===== config.mk =====
export PLATFORM = asap7
export DESIGN_NAME = seq_divider
export DESIGN_NICKNAME = d
export VERILOG_FILES = /design/src/rtl/seq_divider.sv
export SDC_FILE = /design/constraint.sdc
export NUM_CORES = 1
export LEC_CHECK = 0
export BUFFER_PORTS_ARGS = -buffer_cell BUFx2_ASAP7_75t_R
export CAP_MARGIN = 30
export CORE_UTILIZATION = 30
export CORNER = BC
export DETAILED_ROUTE_END_ITERATION = 8
export PLACE_DENSITY = 0.53
export SLEW_MARGIN = 20
export SYNTH_ARGS = -nofsm -noshare
export SYNTH_HDL_FRONTEND = slang
export SYNTH_SLANG_ARGS = --single-unit
export TNS_END_PERCENT = 50

===== constraint.sdc =====
# times in ps, capacitances in fF
create_clock -name clk -period 280 [get_ports clk]
set_input_delay 56 -clock clk [delete_from_list [all_inputs] [get_ports clk]]
set_output_delay 56 -clock clk [all_outputs]
set_load 0.5 [all_outputs]

===== src/rtl/seq_divider.sv =====
// ---------------------------------------------------------------------------
// seq_divider
//   Unsigned sequential divider using restoring shift-subtract division.
//   It produces one quotient bit per clock, MSB first. A 2N-bit dividend
//   is divided by an N-bit divisor, giving a 2N-bit quotient and an N-bit
//   remainder.
//
//   Optional feature (compile-time macro SEQ_DIVIDER_DZ_EN):
//     When defined, a zero divisor skips the iteration and completes at once
//     with dz=1.
//     When undefined, dz is tied low and a zero divisor runs the normal
//     algorithm. That gives an all-ones quotient and dividend[N-1:0] as the
//     remainder.
//
// Ports
//   clk        in   1    rising-edge clock
//   rst        in   1    synchronous, active-high reset
//   start      in   1    operation request, only looked at while idle
//   dividend   in   2N   unsigned numerator, captured when start is accepted
//   divisor    in   N    unsigned denominator, captured when start is accepted
//   busy       out  1    operation in progress
//   done       out  1    one-cycle pulse, results valid
//   quotient   out  2N   registered quotient, held until the next result
//   remainder  out  N    registered remainder, held until the next result
//   dz         out  1    divide-by-zero flag, valid with done
// ---------------------------------------------------------------------------
module seq_divider #(
  parameter int N = 8
) (
  input  logic             clk,
  input  logic             rst,
  input  logic             start,
  input  logic [2*N-1:0]   dividend,
  input  logic [N-1:0]     divisor,
  output logic             busy,
  output logic             done,
  output logic [2*N-1:0]   quotient,
  output logic [N-1:0]     remainder,
  output logic             dz
);

  typedef enum logic [1:0] {
    IDLE = 2'd0,
    RUN  = 2'd1,
    DONE = 2'd2
  } state_t;

  localparam int CW = $clog2(2 * N);
  localparam logic [CW-1:0] LAST_BIT = CW'(2 * N - 1);

  state_t           state_q, state_d;
  logic [2*N-1:0]   dividend_q, dividend_d;
  logic [N-1:0]     divisor_q, divisor_d;
  logic [N-1:0]     partial_q, partial_d;
  logic [2*N-1:0]   quot_work_q, quot_work_d;
  logic [CW-1:0]    count_q, count_d;
  logic [2*N-1:0]   quotient_q, quotient_d;
  logic [N-1:0]     remainder_q, remainder_d;
  logic             busy_q, busy_d;
  logic             done_q, done_d;

  // Trial partial remainder for this iteration. It is N+1 bits wide.
  // After a subtract the partial remainder is always below the divisor, so
  // only N bits need storing between cycles.
  logic [N:0]       trial;
  logic [N-1:0]     trial_diff;
  logic             q_bit;

`ifdef SEQ_DIVIDER_DZ_EN
  logic             dz_q, dz_d;
`endif

  // Next-state and datapath logic.
  // The state register sequences IDLE -> RUN (2N iterations) -> DONE -> IDLE.
  // done and busy are registered, so the done pulse appears in the cycle
  // after the FSM leaves DONE. busy falls on that same edge.
  always_comb begin
    state_d     = state_q;
    dividend_d  = dividend_q;
    divisor_d   = divisor_q;
    partial_d   = partial_q;
    quot_work_d = quot_work_q;
    count_d     = count_q;
    quotient_d  = quotient_q;
    remainder_d = remainder_q;
    done_d      = 1'b0;
`ifdef SEQ_DIVIDER_DZ_EN
    dz_d        = dz_q;
`endif

    trial      = {partial_q, dividend_q[2*N-1]};
    q_bit      = (trial >= {1'b0, divisor_q});
    // Whenever q_bit is set the true difference fits in N bits,
    // so a modulo-2^N subtract is exact.
    trial_diff = trial[N-1:0] - divisor_q;

    unique case (state_q)
      IDLE: begin
        if (start) begin
          dividend_d  = dividend;
          divisor_d   = divisor;
          partial_d   = '0;
          quot_work_d = '0;
          count_d     = '0;
          state_d     = RUN;
`ifdef SEQ_DIVIDER_DZ_EN
          if (divisor == '0) begin
            state_d     = DONE;
            quotient_d  = '1;
            remainder_d = dividend[N-1:0];
            dz_d        = 1'b1;
          end
`endif
        end
      end

      RUN: begin
        partial_d   = q_bit ? trial_diff : trial[N-1:0];
        dividend_d  = {dividend_q[2*N-2:0], 1'b0};
        quot_work_d = {quot_work_q[2*N-2:0], q_bit};
        count_d     = count_q + 1'b1;
        if (count_q == LAST_BIT) begin
          state_d     = DONE;
          quotient_d  = {quot_work_q[2*N-2:0], q_bit};
          remainder_d = q_bit ? trial_diff : trial[N-1:0];
`ifdef SEQ_DIVIDER_DZ_EN
          dz_d        = 1'b0;
`endif
        end
      end

      DONE: begin
        state_d = IDLE;
        done_d  = 1'b1;
      end

      default: begin
        state_d = IDLE;
      end
    endcase

    busy_d = (state_d != IDLE);
  end

  // State and datapath registers. A synchronous reset clears everything,
  // which also abandons any operation in flight.
  always_ff @(posedge clk) begin
    if (rst) begin
      state_q     <= IDLE;
      dividend_q  <= '0;
      divisor_q   <= '0;
      partial_q   <= '0;
      quot_work_q <= '0;
      count_q     <= '0;
      quotient_q  <= '0;
      remainder_q <= '0;
      busy_q      <= 1'b0;
      done_q      <= 1'b0;
`ifdef SEQ_DIVIDER_DZ_EN
      dz_q        <= 1'b0;
`endif
    end else begin
      state_q     <= state_d;
      dividend_q  <= dividend_d;
      divisor_q   <= divisor_d;
      partial_q   <= partial_d;
      quot_work_q <= quot_work_d;
      count_q     <= count_d;
      quotient_q  <= quotient_d;
      remainder_q <= remainder_d;
      busy_q      <= busy_d;
      done_q      <= done_d;
`ifdef SEQ_DIVIDER_DZ_EN
      dz_q        <= dz_d;
`endif
    end
  end

  assign busy      = busy_q;
  assign done      = done_q;
  assign quotient  = quotient_q;
  assign remainder = remainder_q;
`ifdef SEQ_DIVIDER_DZ_EN
  assign dz        = dz_q;
`else
  assign dz        = 1'b0;
`endif

endmodule


Word-level counts from Yosys, hierarchy flattened:

Index checks and enable logic that the tools add are counted.

* register bits after elaboration: 79
* logic and storage cells: 36
* input port bits: 27
* output and inout bits: 27

* magnitude comparators: 1
* reductions and logical operators: 6
* $add $sub $neg: 2
* muxes and demuxes: 13
* eq/ne operators: 4

Operators with widths (number)
* one-hot mux 16 bit (2 select lines): 1
* one-hot mux 15 bit (2 select lines): 1
* 2-to-1 mux 16 bit: 1
* 2-to-1 mux 8 bit: 2
* one-hot mux 8 bit (2 select lines): 1
* 2-to-1 mux 15 bit: 1
* greater-or-equal comparator 9 x 8 -> 1 bit: 1
* one-hot mux 4 bit (2 select lines): 1
* subtractor 8 bit: 1
* AND reduction 2 bit: 3
* adder 4 x 1 -> 4 bit, second input constant: 1
* == test 4 bit, second input constant: 1
* 2-to-1 mux 2 bit: 2
* 2-to-1 mux 4 bit: 1
* one-hot mux 2 bit (2 select lines): 1
* nonzero test 2 bit: 2
* == test 2 x 1 -> 1 bit, second input constant: 1
* == test 2 bit, second input constant: 1
* logical NOT 2 bit: 1
* != test 2 bit, second input constant: 1
* 2-to-1 mux 1 bit: 1

Depth between registers and ports, before layout:

Gate-level depths: netlist of run 1.

* word-level depth: 4
* depth in mapped cells: 9
* gate-level depth less buffers: 9

Worst setup path before layout of run 1:

Ideal clock, no wire load.

* path kind: reg2reg
* from: reg divisor_q[2]
* to: reg partial_q[5]
* clock period less this slack: 212.6 ps
* cell stages (with the launch flop): 8
* arrival time: 203.4 ps
* setup slack: 67.4 ps
* library setup time: 9.2 ps
* path through: DFFHQNx1 -> XOR2x2 -> OR3x1 -> OR4x1 -> AND4x2 -> OA211x2 -> AO21x1 -> AO32x1

* longest elaborated chain between the ends: 3
* elaborated cells between the ends (all ways): 4
* classes of those cells: add/sub: 1; order compare: 1; mux: 2

Ends and longest elaborated chain
* start, declared: line 53 `logic [N-1:0] divisor_q, divisor_d;`
* start signal, assigned: line 165 `divisor_q <= divisor_d;`
* subtractor 8 bit / greater-or-equal comparator 9 x 8 -> 1 bit (equally long branches): line 95, 92
* 2-to-1 mux 8 bit *: line 118 `partial_d = q_bit ? trial_diff : trial[N-1:0];`
* one-hot mux 8 bit (2 select lines) *: line 97 `unique case (state_q)`
* end signal, assigned: line 166 `partial_q <= partial_d;`
* end, declared: line 54 `logic [N-1:0] partial_q, partial_d;`

Mark *: on every way between the ends. The rest lies on a longest branch, timed or not.
A chain may end at the register's enable or synchronous reset.

Final worst setup path of run 1:

* from: reg divisor_q[2]
* to: reg remainder_q[2] (netlist: remainder[2])

* longest elaborated chain between the ends: 2
* elaborated cells between the ends (all ways): 3
* classes of those cells: add/sub: 1; order compare: 1; mux: 1

Ends and longest elaborated chain
* subtractor 8 bit / greater-or-equal comparator 9 x 8 -> 1 bit (equally long branches): line 95, 92
* 2-to-1 mux 8 bit *: line 125 `remainder_d = q_bit ? trial_diff : trial[N-1:0];`
* end signal, assigned: line 170 `remainder_q <= remainder_d;`
* end, declared: line 58 `logic [N-1:0] remainder_q, remainder_d;`

Marks and branches as above.

==> results of run 1 <==
metal layers:
layer	track usage	part of all wire
M4	0.0232	0.061
M6	0	0
M7	0	0
M2	0.118	0.40
M5	0.0170	0.033
M3	0.107	0.50
Yosys cell counts (all sizes together), types with 2 or more instances:
cell | number | area share
DFFHQN | 79 | 0.42
INV | 53 | 0.043
OA211 | 48 | 0.10
NAND2 | 47 | 0.075
AND2 | 26 | 0.042
BUF | 26 | 0.036
OAI22 | 21 | 0.056
AOI211 | 15 | 0.048
AO21 | 14 | 0.022
OA21 | 11 | 0.021
AO32 | 9 | 0.019
OR3 | 8 | 0.013
XNOR2 | 8 | 0.024
XOR2 | 6 | 0.018
AO22 | 5 | 0.012
AND3 | 3 | 0.0048
AOI21 | 3 | 0.0064
OAI21 | 3 | 0.0064
AO221 | 2 | 0.0053
NOR2 | 2 | 0.0032
report_power, final:
group	switching, mW	internal [mW]	leakage (nW)	total [mW]
Combinational	0.148	0.146	22.9	0.294
Sequential	0.0227	0.451	12.9	0.474
Clock	0.166	0.123	1.36	0.288
area by class of cell:
cell class | instances | area share
flip-flops and latches | 79 | 0.372
well taps | 98 | 0.0461
multi-input cells | 239 | 0.441
clock inverters | 5 | 0.0111
inverters | 53 | 0.0381
repair buffers | 57 | 0.0711
clock buffers | 11 | 0.0205
tie cells | 1 | 0.000706
path summary, 6_finish.rpt:
check                                    to  slack (ps)  cells past startpoint
setup / recovery  remainder[2]$_SDFFE_PP0P_          49                      7
hold / removal    divisor_q[1]$_SDFFE_PP0P_          25                      2
setup reg to reg  remainder[2]$_SDFFE_PP0P_          49                      7
hold reg to reg   remainder[2]$_SDFFE_PP0P_          36                      1
critical path: stages, from the launching register on:
cell      delay (ps)
DFFHQNx1          54
XOR2x2            34
OR3x1             13
OR4x1             13
AND4x2            35
OAI21x1           25
AO21x1            29
OAI22x1           13
flip-flops by register name (all words and copies together), names as in the netlist:
| register | cells |
|---|---|
| dividend_q | 16 |
| quotient | 16 |
| quot_work_q | 15 |
| divisor_q | 8 |
| partial_q | 8 |
| remainder | 8 |
| count_q | 4 |
| state_q | 2 |
| busy | 1 |
| done | 1 |
logic make-up after synthesis:
kind of cell	after synthesis	share of synthesized area
flops	79	0.421
xor+xnor	14	0.0413
other cells	1	0.000800
buf+inv	79	0.0792
fa+ha+maj	2	0.00613
compound gates	134	0.308
simple gates	89	0.143
==> results.toml, run 1 <==
[outcome]
run_status = "complete, no violations"

[routing]
wl_per_cell_um = 1.93
wl_mm = 1.05
dr.pass1.iters = 4
ant_nets = 0
wl_m2_um = 425
drtIter0Drc = 100
wl_m3_um = 524
vias = 3641
m4WireLength_um = 64
drc = 0
vias_per_cell = 6.71

[placement]
placedCellCount = 527
io_buffers = 52
place_congestion = 0.534
preCtsSetupSlack_ps = 53.5
dpl_cell_area_sq_um = 60.0
dpl.hpwl_um = 759

[sta]
min_period_over_period = 0.824
setup_viol_count_final = 0
hold_viol_final = 0
max_slew_margin = 0.633
worst_slack_ps = 49.3
worst_pin_slew_ps = 118
clock_skew_ps = 3.55
rsz0062_at_grt = "no"
hold_slack_ps = 25.3
fmax_ghz = 4.33
finalSetupTns_ps = 0
layout_min_cycle_time_ps = 231
slew_viol_final = 0

[layout]
nNetsFinal = 468
num-fill-cells = 868
postLayoutCellArea_sq_um = 62.0
multi_input_area_sq_um = 27.3
diodes = 0
syn2layout_area_growth_pct = 13.4
layout_commonest_cell = "DFFHQNx1"
utilization = 0.348
regArea_sq_um = 23.0
final_cell_mix = "DFFHQNx1 (79), BUFx2 (52), INVx1 (51), OA211x2 (48), NAND2x1 (46)"
final_cells = 543
drive_above_1_share = 0.400

[setup_path]
cp-startpoint = "divisor_q[2]$_SDFFE_PP0P_"
worst_setup_path_start_kind = "register"
critPathRequiredTime_ps = 316
regToRegStartpoint = "divisor_q[2]$_SDFFE_PP0P_"
critPathMaxFanout = 9
end_kind = "register"
cp.arrival_ps = 267
critPathKind = "register to register"

[clock_tree]
numCtsBuffers = 9
hold_buffers = 0
insertion_delay_ps = 49
cts_tree = "done"
clock-root-buffer = "BUFx4"
clock-sinks = 79
cts_setup_buffers = 0
cts_resized = 0
clk_pin_slew_ps = 21
cts-htree-levels = 3
clockBufferDepth = 2

[global_route]
grt_first_pass_wirelength_mm = 1.69
grt-ovfl-total = 0
grt_max_degree = 50
grt_pass1_vias = 3468
grt_usage = 0.0543

[floorplanning]
pin_count = 54
die_h_um = 15.5
initial_utilization = 0.307
dieArea_sq_um = 240
num_rows = 49
core_sq_um = 178
dieWidth_um = 15.5

[synth]
synth_fp_nets = 426
ys_ff_latch = 79
synth_cell_types = 33
syn_inst = 398
synth_flop_cell = "DFFHQNx1"
ys_seq_area_frac = 0.421
syn_area_per_cell_sq_um = 0.137
async_flop_share = 0
ys_warn_count = 1
syn_area_sq_um = 54.7

[power_and_ir_drop]
powerDensity_mw_per_mm2 = 17000
power_mw = 1.06
ir_drop_uv = 2950
p_leak_nw = 37.2

[job]
maxCapViolations = 0

[min_path]
worstHoldStart = "divisor[1]"
hold_class = "primary input to register"
Note: power is estimated with default switching activity, not from simulation.
==> run 2, diff against run 1 <==
clock period = 220 ps   (was 280 ps; I/O delays follow)
==> results.toml, run 2 (synthesized netlist as in run 1, its figures left out) <==
[setup_path]
cp.arrival_ps = 264
ff2ff_setup_slack_ps = 3
critPathRequiredTime_ps = 267
r2r_cells = 7
end_kind = "register"
r2r_end = "partial_q[5]$_SDFFE_PP0P_"
critPathSlowestCell = "DFFHQNx1"
worst_setup_path_start_kind = "register"
worstPathCellList = "BUFx3, OA211x2, AOI221x1, AOI22x1, XNOR2x2, AO21x1, AO32x1"
critPathMaxFanout = 11
max_stage_delay_ps = 50
regToRegStartpoint = "partial_q[1]$_SDFFE_PP0P_"
critPathKind = "register to register"

[routing]
drtIter0Drc = 104
dr.pass1.iters = 4
ant_nets = 0
wl_mm = 1.08
vias_per_cell = 6.50
wl_per_cell_um = 1.90
drc = 0
vias = 3697

[global_route]
grt-ovfl-total = 0
grt_usage = 0.0553
grt_pass1_vias = 3606
grt_first_pass_wirelength_mm = 1.72
grt_max_degree = 39

[layout]
syn2layout_area_growth_pct = 19.4
diodes = 0
regArea_sq_um = 23.1
num-fill-cells = 834
layout_commonest_cell = "DFFHQNx1"
final_cell_mix = "DFFHQNx1 (77), BUFx2 (52), INVx1 (51), OA211x2 (48), NAND2x1 (46)"
nNetsFinal = 494
drive_above_1_share = 0.442
multi_input_area_sq_um = 27.6

[clock_tree]
clockBufferDepth = 2
clock-sinks = 79
clk_pin_slew_ps = 20
hold_buffers = 0
clock-root-buffer = "BUFx4"
cts-htree-levels = 3
cts_tree = "done"
insertion_delay_ps = 49
numCtsBuffers = 9

[sta]
hold_slack_ps = 14.4
slew_viol_final = 0
rsz0062_at_grt = "yes"
layout_min_cycle_time_ps = 217
worst_pin_slew_ps = 76.6
fmax_ghz = 4.61
max_slew_margin = 0.761
worst_slack_ps = 3.24
hold_viol_final = 0
min_period_over_period = 0.985
setup_viol_count_final = 0
clock_skew_ps = 3.54

[floorplanning]
pin_count = 54
initial_utilization = 0.307
num_rows = 49
core_sq_um = 178
dieWidth_um = 15.5
die_h_um = 15.5
dieArea_sq_um = 240

[min_path]
hold_depth = 2
hold_end = "divisor_q[6]$_SDFFE_PP0P_"
hold_class = "primary input to register"
worstHoldStart = "divisor[6]"

[placement]
place_congestion = 0.544
io_buffers = 52
dpl.hpwl_um = 777
preCtsSetupSlack_ps = -1.10

[power_and_ir_drop]
ir_drop_uv = 6060
power_mw = 1.51
powerDensity_mw_per_mm2 = 23200
p_leak_nw = 40.6

[outcome]
run_status = "complete, no violations"

[job]
maxCapViolations = 0
## run 2: cell count changes in the layout (fill, tap and decap cells not counted), sizes merged
cell,before,now
AND4,1,2
BUF,68,93
INV,57,55
OAI21,3,4
CKINVDC,1,2
## run 2: critical path, delay by kind of cell (launching register included)
kind                   cells  cell delay, ps
AO/OA/AOI/OAI              5             112
flip-flops                 1              50
XOR/XNOR                   1              33
buffers and inverters      1              19
## run 2: cell type report
type / instances / area share
multi-input combinational: 241 / 0.423
tie: 1 / 0.000670
inverter: 53 / 0.0362
clock buffer: 12 / 0.0311
tap: 98 / 0.0438
clock inverter: 4 / 0.0132
timing repair buffer: 81 / 0.0988
sequential: 79 / 0.354
## run 2: worst max-delay path by stage
stage | from | endpoint | slack (ps) | depth (start not counted)
2_1_floorplan | divisor_q[2]$_SDFFE_PP0P_ | partial_q[5]$_SDFFE_PP0P_ | 7 | 7
3_3_place_gp | divisor_q[0]$_SDFFE_PP0P_ | partial_q[6]$_SDFFE_PP0P_ | 0.4 | 9
3_5_place_dp | divisor_q[0]$_SDFFE_PP0P_ | remainder[6]$_SDFFE_PP0P_ | -1 | 9
4_1_cts | divisor_q[0]$_SDFFE_PP0P_ | remainder[6]$_SDFFE_PP0P_ | 0.5 | 9
5_1_grt | partial_q[1]$_SDFFE_PP0P_ | partial_q[5]$_SDFFE_PP0P_ | -2 | 7
6_report | partial_q[1]$_SDFFE_PP0P_ | partial_q[5]$_SDFFE_PP0P_ | 3 | 7
## run 2: metal layers
| layer | vias up | GRT usage | routed length [um] |
|---|---|---|---|
| M5 | 0 | 0.0192 | 37 |
| M3 | 143 | 0.112 | 543 |
| M6 | 0 | 0 | 0 |
| M4 | 41 | 0.0182 | 62 |
| M7 | - | 0 | 0 |
| M2 | 1995 | 0.119 | 439 |
| M1 | 1518 | - | - |
## run 2: metrics by stage
stage | util | area [sq um] | instances | setup TNS, ps
after global placement | 0.346 | 61.5 | 545 | 0
after CTS | 0.363 | 64.5 | 562 | 0
after detailed placement | 0.346 | 61.5 | 545 | -2.09
after global routing | 0.367 | 65.2 | 569 | -4.57
after floorplan | - | 54.7 | 398 | 0
final | 0.367 | 65.2 | 569 | 0
## run 2: timing repair
action,CTS,global route
pin swaps,0,4
gates cloned,0,2
setup buffers,1,5
gates resized for setup,1,5
endpoints found under the setup margin,5,11
## run 2: power breakdown
part	internal, mW	switching, mW
logic	0.219	0.206
clock network	0.265	0.220
registers	0.574	0.0257
==> run 3, diff against run 2 <==
CELL_PAD_IN_SITES_DETAIL_PLACEMENT = 1   (was unset)
CELL_PAD_IN_SITES_GLOBAL_PLACEMENT = 1   (was unset)
CTS_BUF_LIST = BUFx8_ASAP7_75t_R   (was unset)
PLACE_DENSITY = 0.61   (was 0.53)
==> results.toml, run 3 (synthesized netlist as in run 1, its figures left out) <==
[outcome]
run_status = "complete, no violations"

[floorplanning]
dieWidth_um = 15.5
initial_utilization = 0.307
num_rows = 49
core_sq_um = 178
die_h_um = 15.5
pin_count = 54
dieArea_sq_um = 240

[job]
maxCapViolations = 0

[routing]
drc = 0
wl_m3_um = 568
vias_per_cell = 6.63
wl_m2_um = 469
vias = 3805
wl_per_cell_um = 1.98
dr.pass1.iters = 2
m4WireLength_um = 68
wl_mm = 1.14
top_layer_used = "M5"
drtIter0Drc = 82
ant_nets = 0

[setup_path]
critPathRequiredTime_ps = 249
critPathKind = "register to register"
cp.arrival_ps = 246
end_kind = "register"
critPathMaxFanout = 4
worst_setup_path_start_kind = "register"

[sta]
clock_skew_ps = 2.45
setup_viol_count_final = 0
worst_pin_slew_ps = 84.6
min_period_over_period = 0.983
hold_viol_final = 0
fmax_ghz = 4.62
worst_slack_ps = 3.73
layout_min_cycle_time_ps = 216
max_slew_margin = 0.736
rsz0062_at_grt = "yes"
slew_viol_final = 0

[global_route]
grt_pass1_vias = 3651
grt-ovfl-total = 0
grt_max_degree = 42
grt_usage = 0.0580
grt_first_pass_wirelength_mm = 1.80

[layout]
drive_above_1_share = 0.445
final_cell_mix = "DFFHQNx1 (77), BUFx2 (52), INVx1 (51), OA211x2 (48), NAND2x1 (47)"
regArea_sq_um = 23.1
syn2layout_area_growth_pct = 19.7
multi_input_area_sq_um = 27.5
num-fill-cells = 1024
layout_commonest_cell = "DFFHQNx1"
diodes = 0
nNetsFinal = 499

[clock_tree]
insertion_delay_ps = 42
cts_tree = "done"
cts-htree-levels = 3
clk_pin_slew_ps = 14
numCtsBuffers = 9
clock-root-buffer = "BUFx8"
clockBufferDepth = 2
clock-sinks = 79

[power_and_ir_drop]
power_mw = 1.48
powerDensity_mw_per_mm2 = 22600
p_leak_nw = 41.3
ir_drop_uv = 6120

[placement]
place_congestion = 0.540
io_buffers = 52
dpl.hpwl_um = 827
preCtsSetupSlack_ps = -3.23

[min_path]
hold_class = "primary input to register"
==> run 3: changes by cell type in the layout (fill, tap and decap cells not counted), sizes merged <==
| cell | change |
|---|---|
| BUF | +2 |
| CKINVDC | -1 |
| INV | +4 |
==> run 3: timing repair <==
| action | in CTS | in global routing |
|---|---|---|
| pin swaps | 3 | 4 |
| hold buffers | 0 | 0 |
| hold endpoints to repair | 0 | 0 |
| setup buffers | 2 | 5 |
| resized for setup | 5 | 1 |
| cloned | 0 | 2 |
| endpoints found under the setup margin | 5 | 16 |
==> run 3: layout make-up <==
class                           count  share of cell area
Clock inverter                      7              0.0136
Tap cell                           98              0.0437
Timing Repair Buffer               86               0.109
Clock buffer                        9              0.0241
Sequential cell                    79               0.352
Inverter                           53              0.0361
Multi-Input combinational cell    241               0.421
Tie cell                            1            0.000668
==> run 3: power breakdown <==
group          switching (mW)  internal (mW)  leakage [nW]  total [mW]
clock network           0.233          0.209          1.90       0.442
registers              0.0241          0.578          13.0       0.602
logic                   0.210          0.225          26.4       0.436
total                   0.468           1.01          41.3        1.48
==> run 3: metal layers <==
metal,vias up,global-route usage
M1,1529,-
M2,2104,0.127
M6,0,0
M5,0,0.0147
M7,-,0
M3,130,0.117
M4,42,0.0237
==> run 3: worst paths after layout <==
path,start,endpoint,slack (ps),depth (start not counted)
worst max register to register,divisor_q[0]$_SDFFE_PP0P_,partial_q[6]$_SDFFE_PP0P_,4,9
worst min-delay path,divisor[6],divisor_q[6]$_SDFFE_PP0P_,22,2
worst max-delay path,divisor_q[0]$_SDFFE_PP0P_,partial_q[6]$_SDFFE_PP0P_,4,9
worst min register to register,remainder[6]$_SDFFE_PP0P_,remainder[6]$_SDFFE_PP0P_,37,1
==> run 3: stage by stage <==
stage / TNS (ps) / instances / util / area, sq um / hold WS [ps]
after floorplan: 0 / 398 / - / 54.7 / 34.5
after global placement: 0 / 549 / 0.348 / 61.9 / 36.1
after detailed placement: -19.8 / 549 / 0.348 / 61.9 / 36.3
after CTS: 0 / 567 / 0.363 / 64.6 / 20.5
after global routing: -7.06 / 574 / 0.368 / 65.4 / 20.3
final: 0 / 574 / 0.368 / 65.4 / 21.7
==> run 3: worst max-delay path: stages, from the launching register on <==
cell and delay, ps:
DFFHQNx1 47, INVx1 13, AND2x2 18, FAx1 19, AO21x1 17, AO221x1 18
AND2x2 15, XNOR2x2 24, AO21x2 19, OAI22x1 11
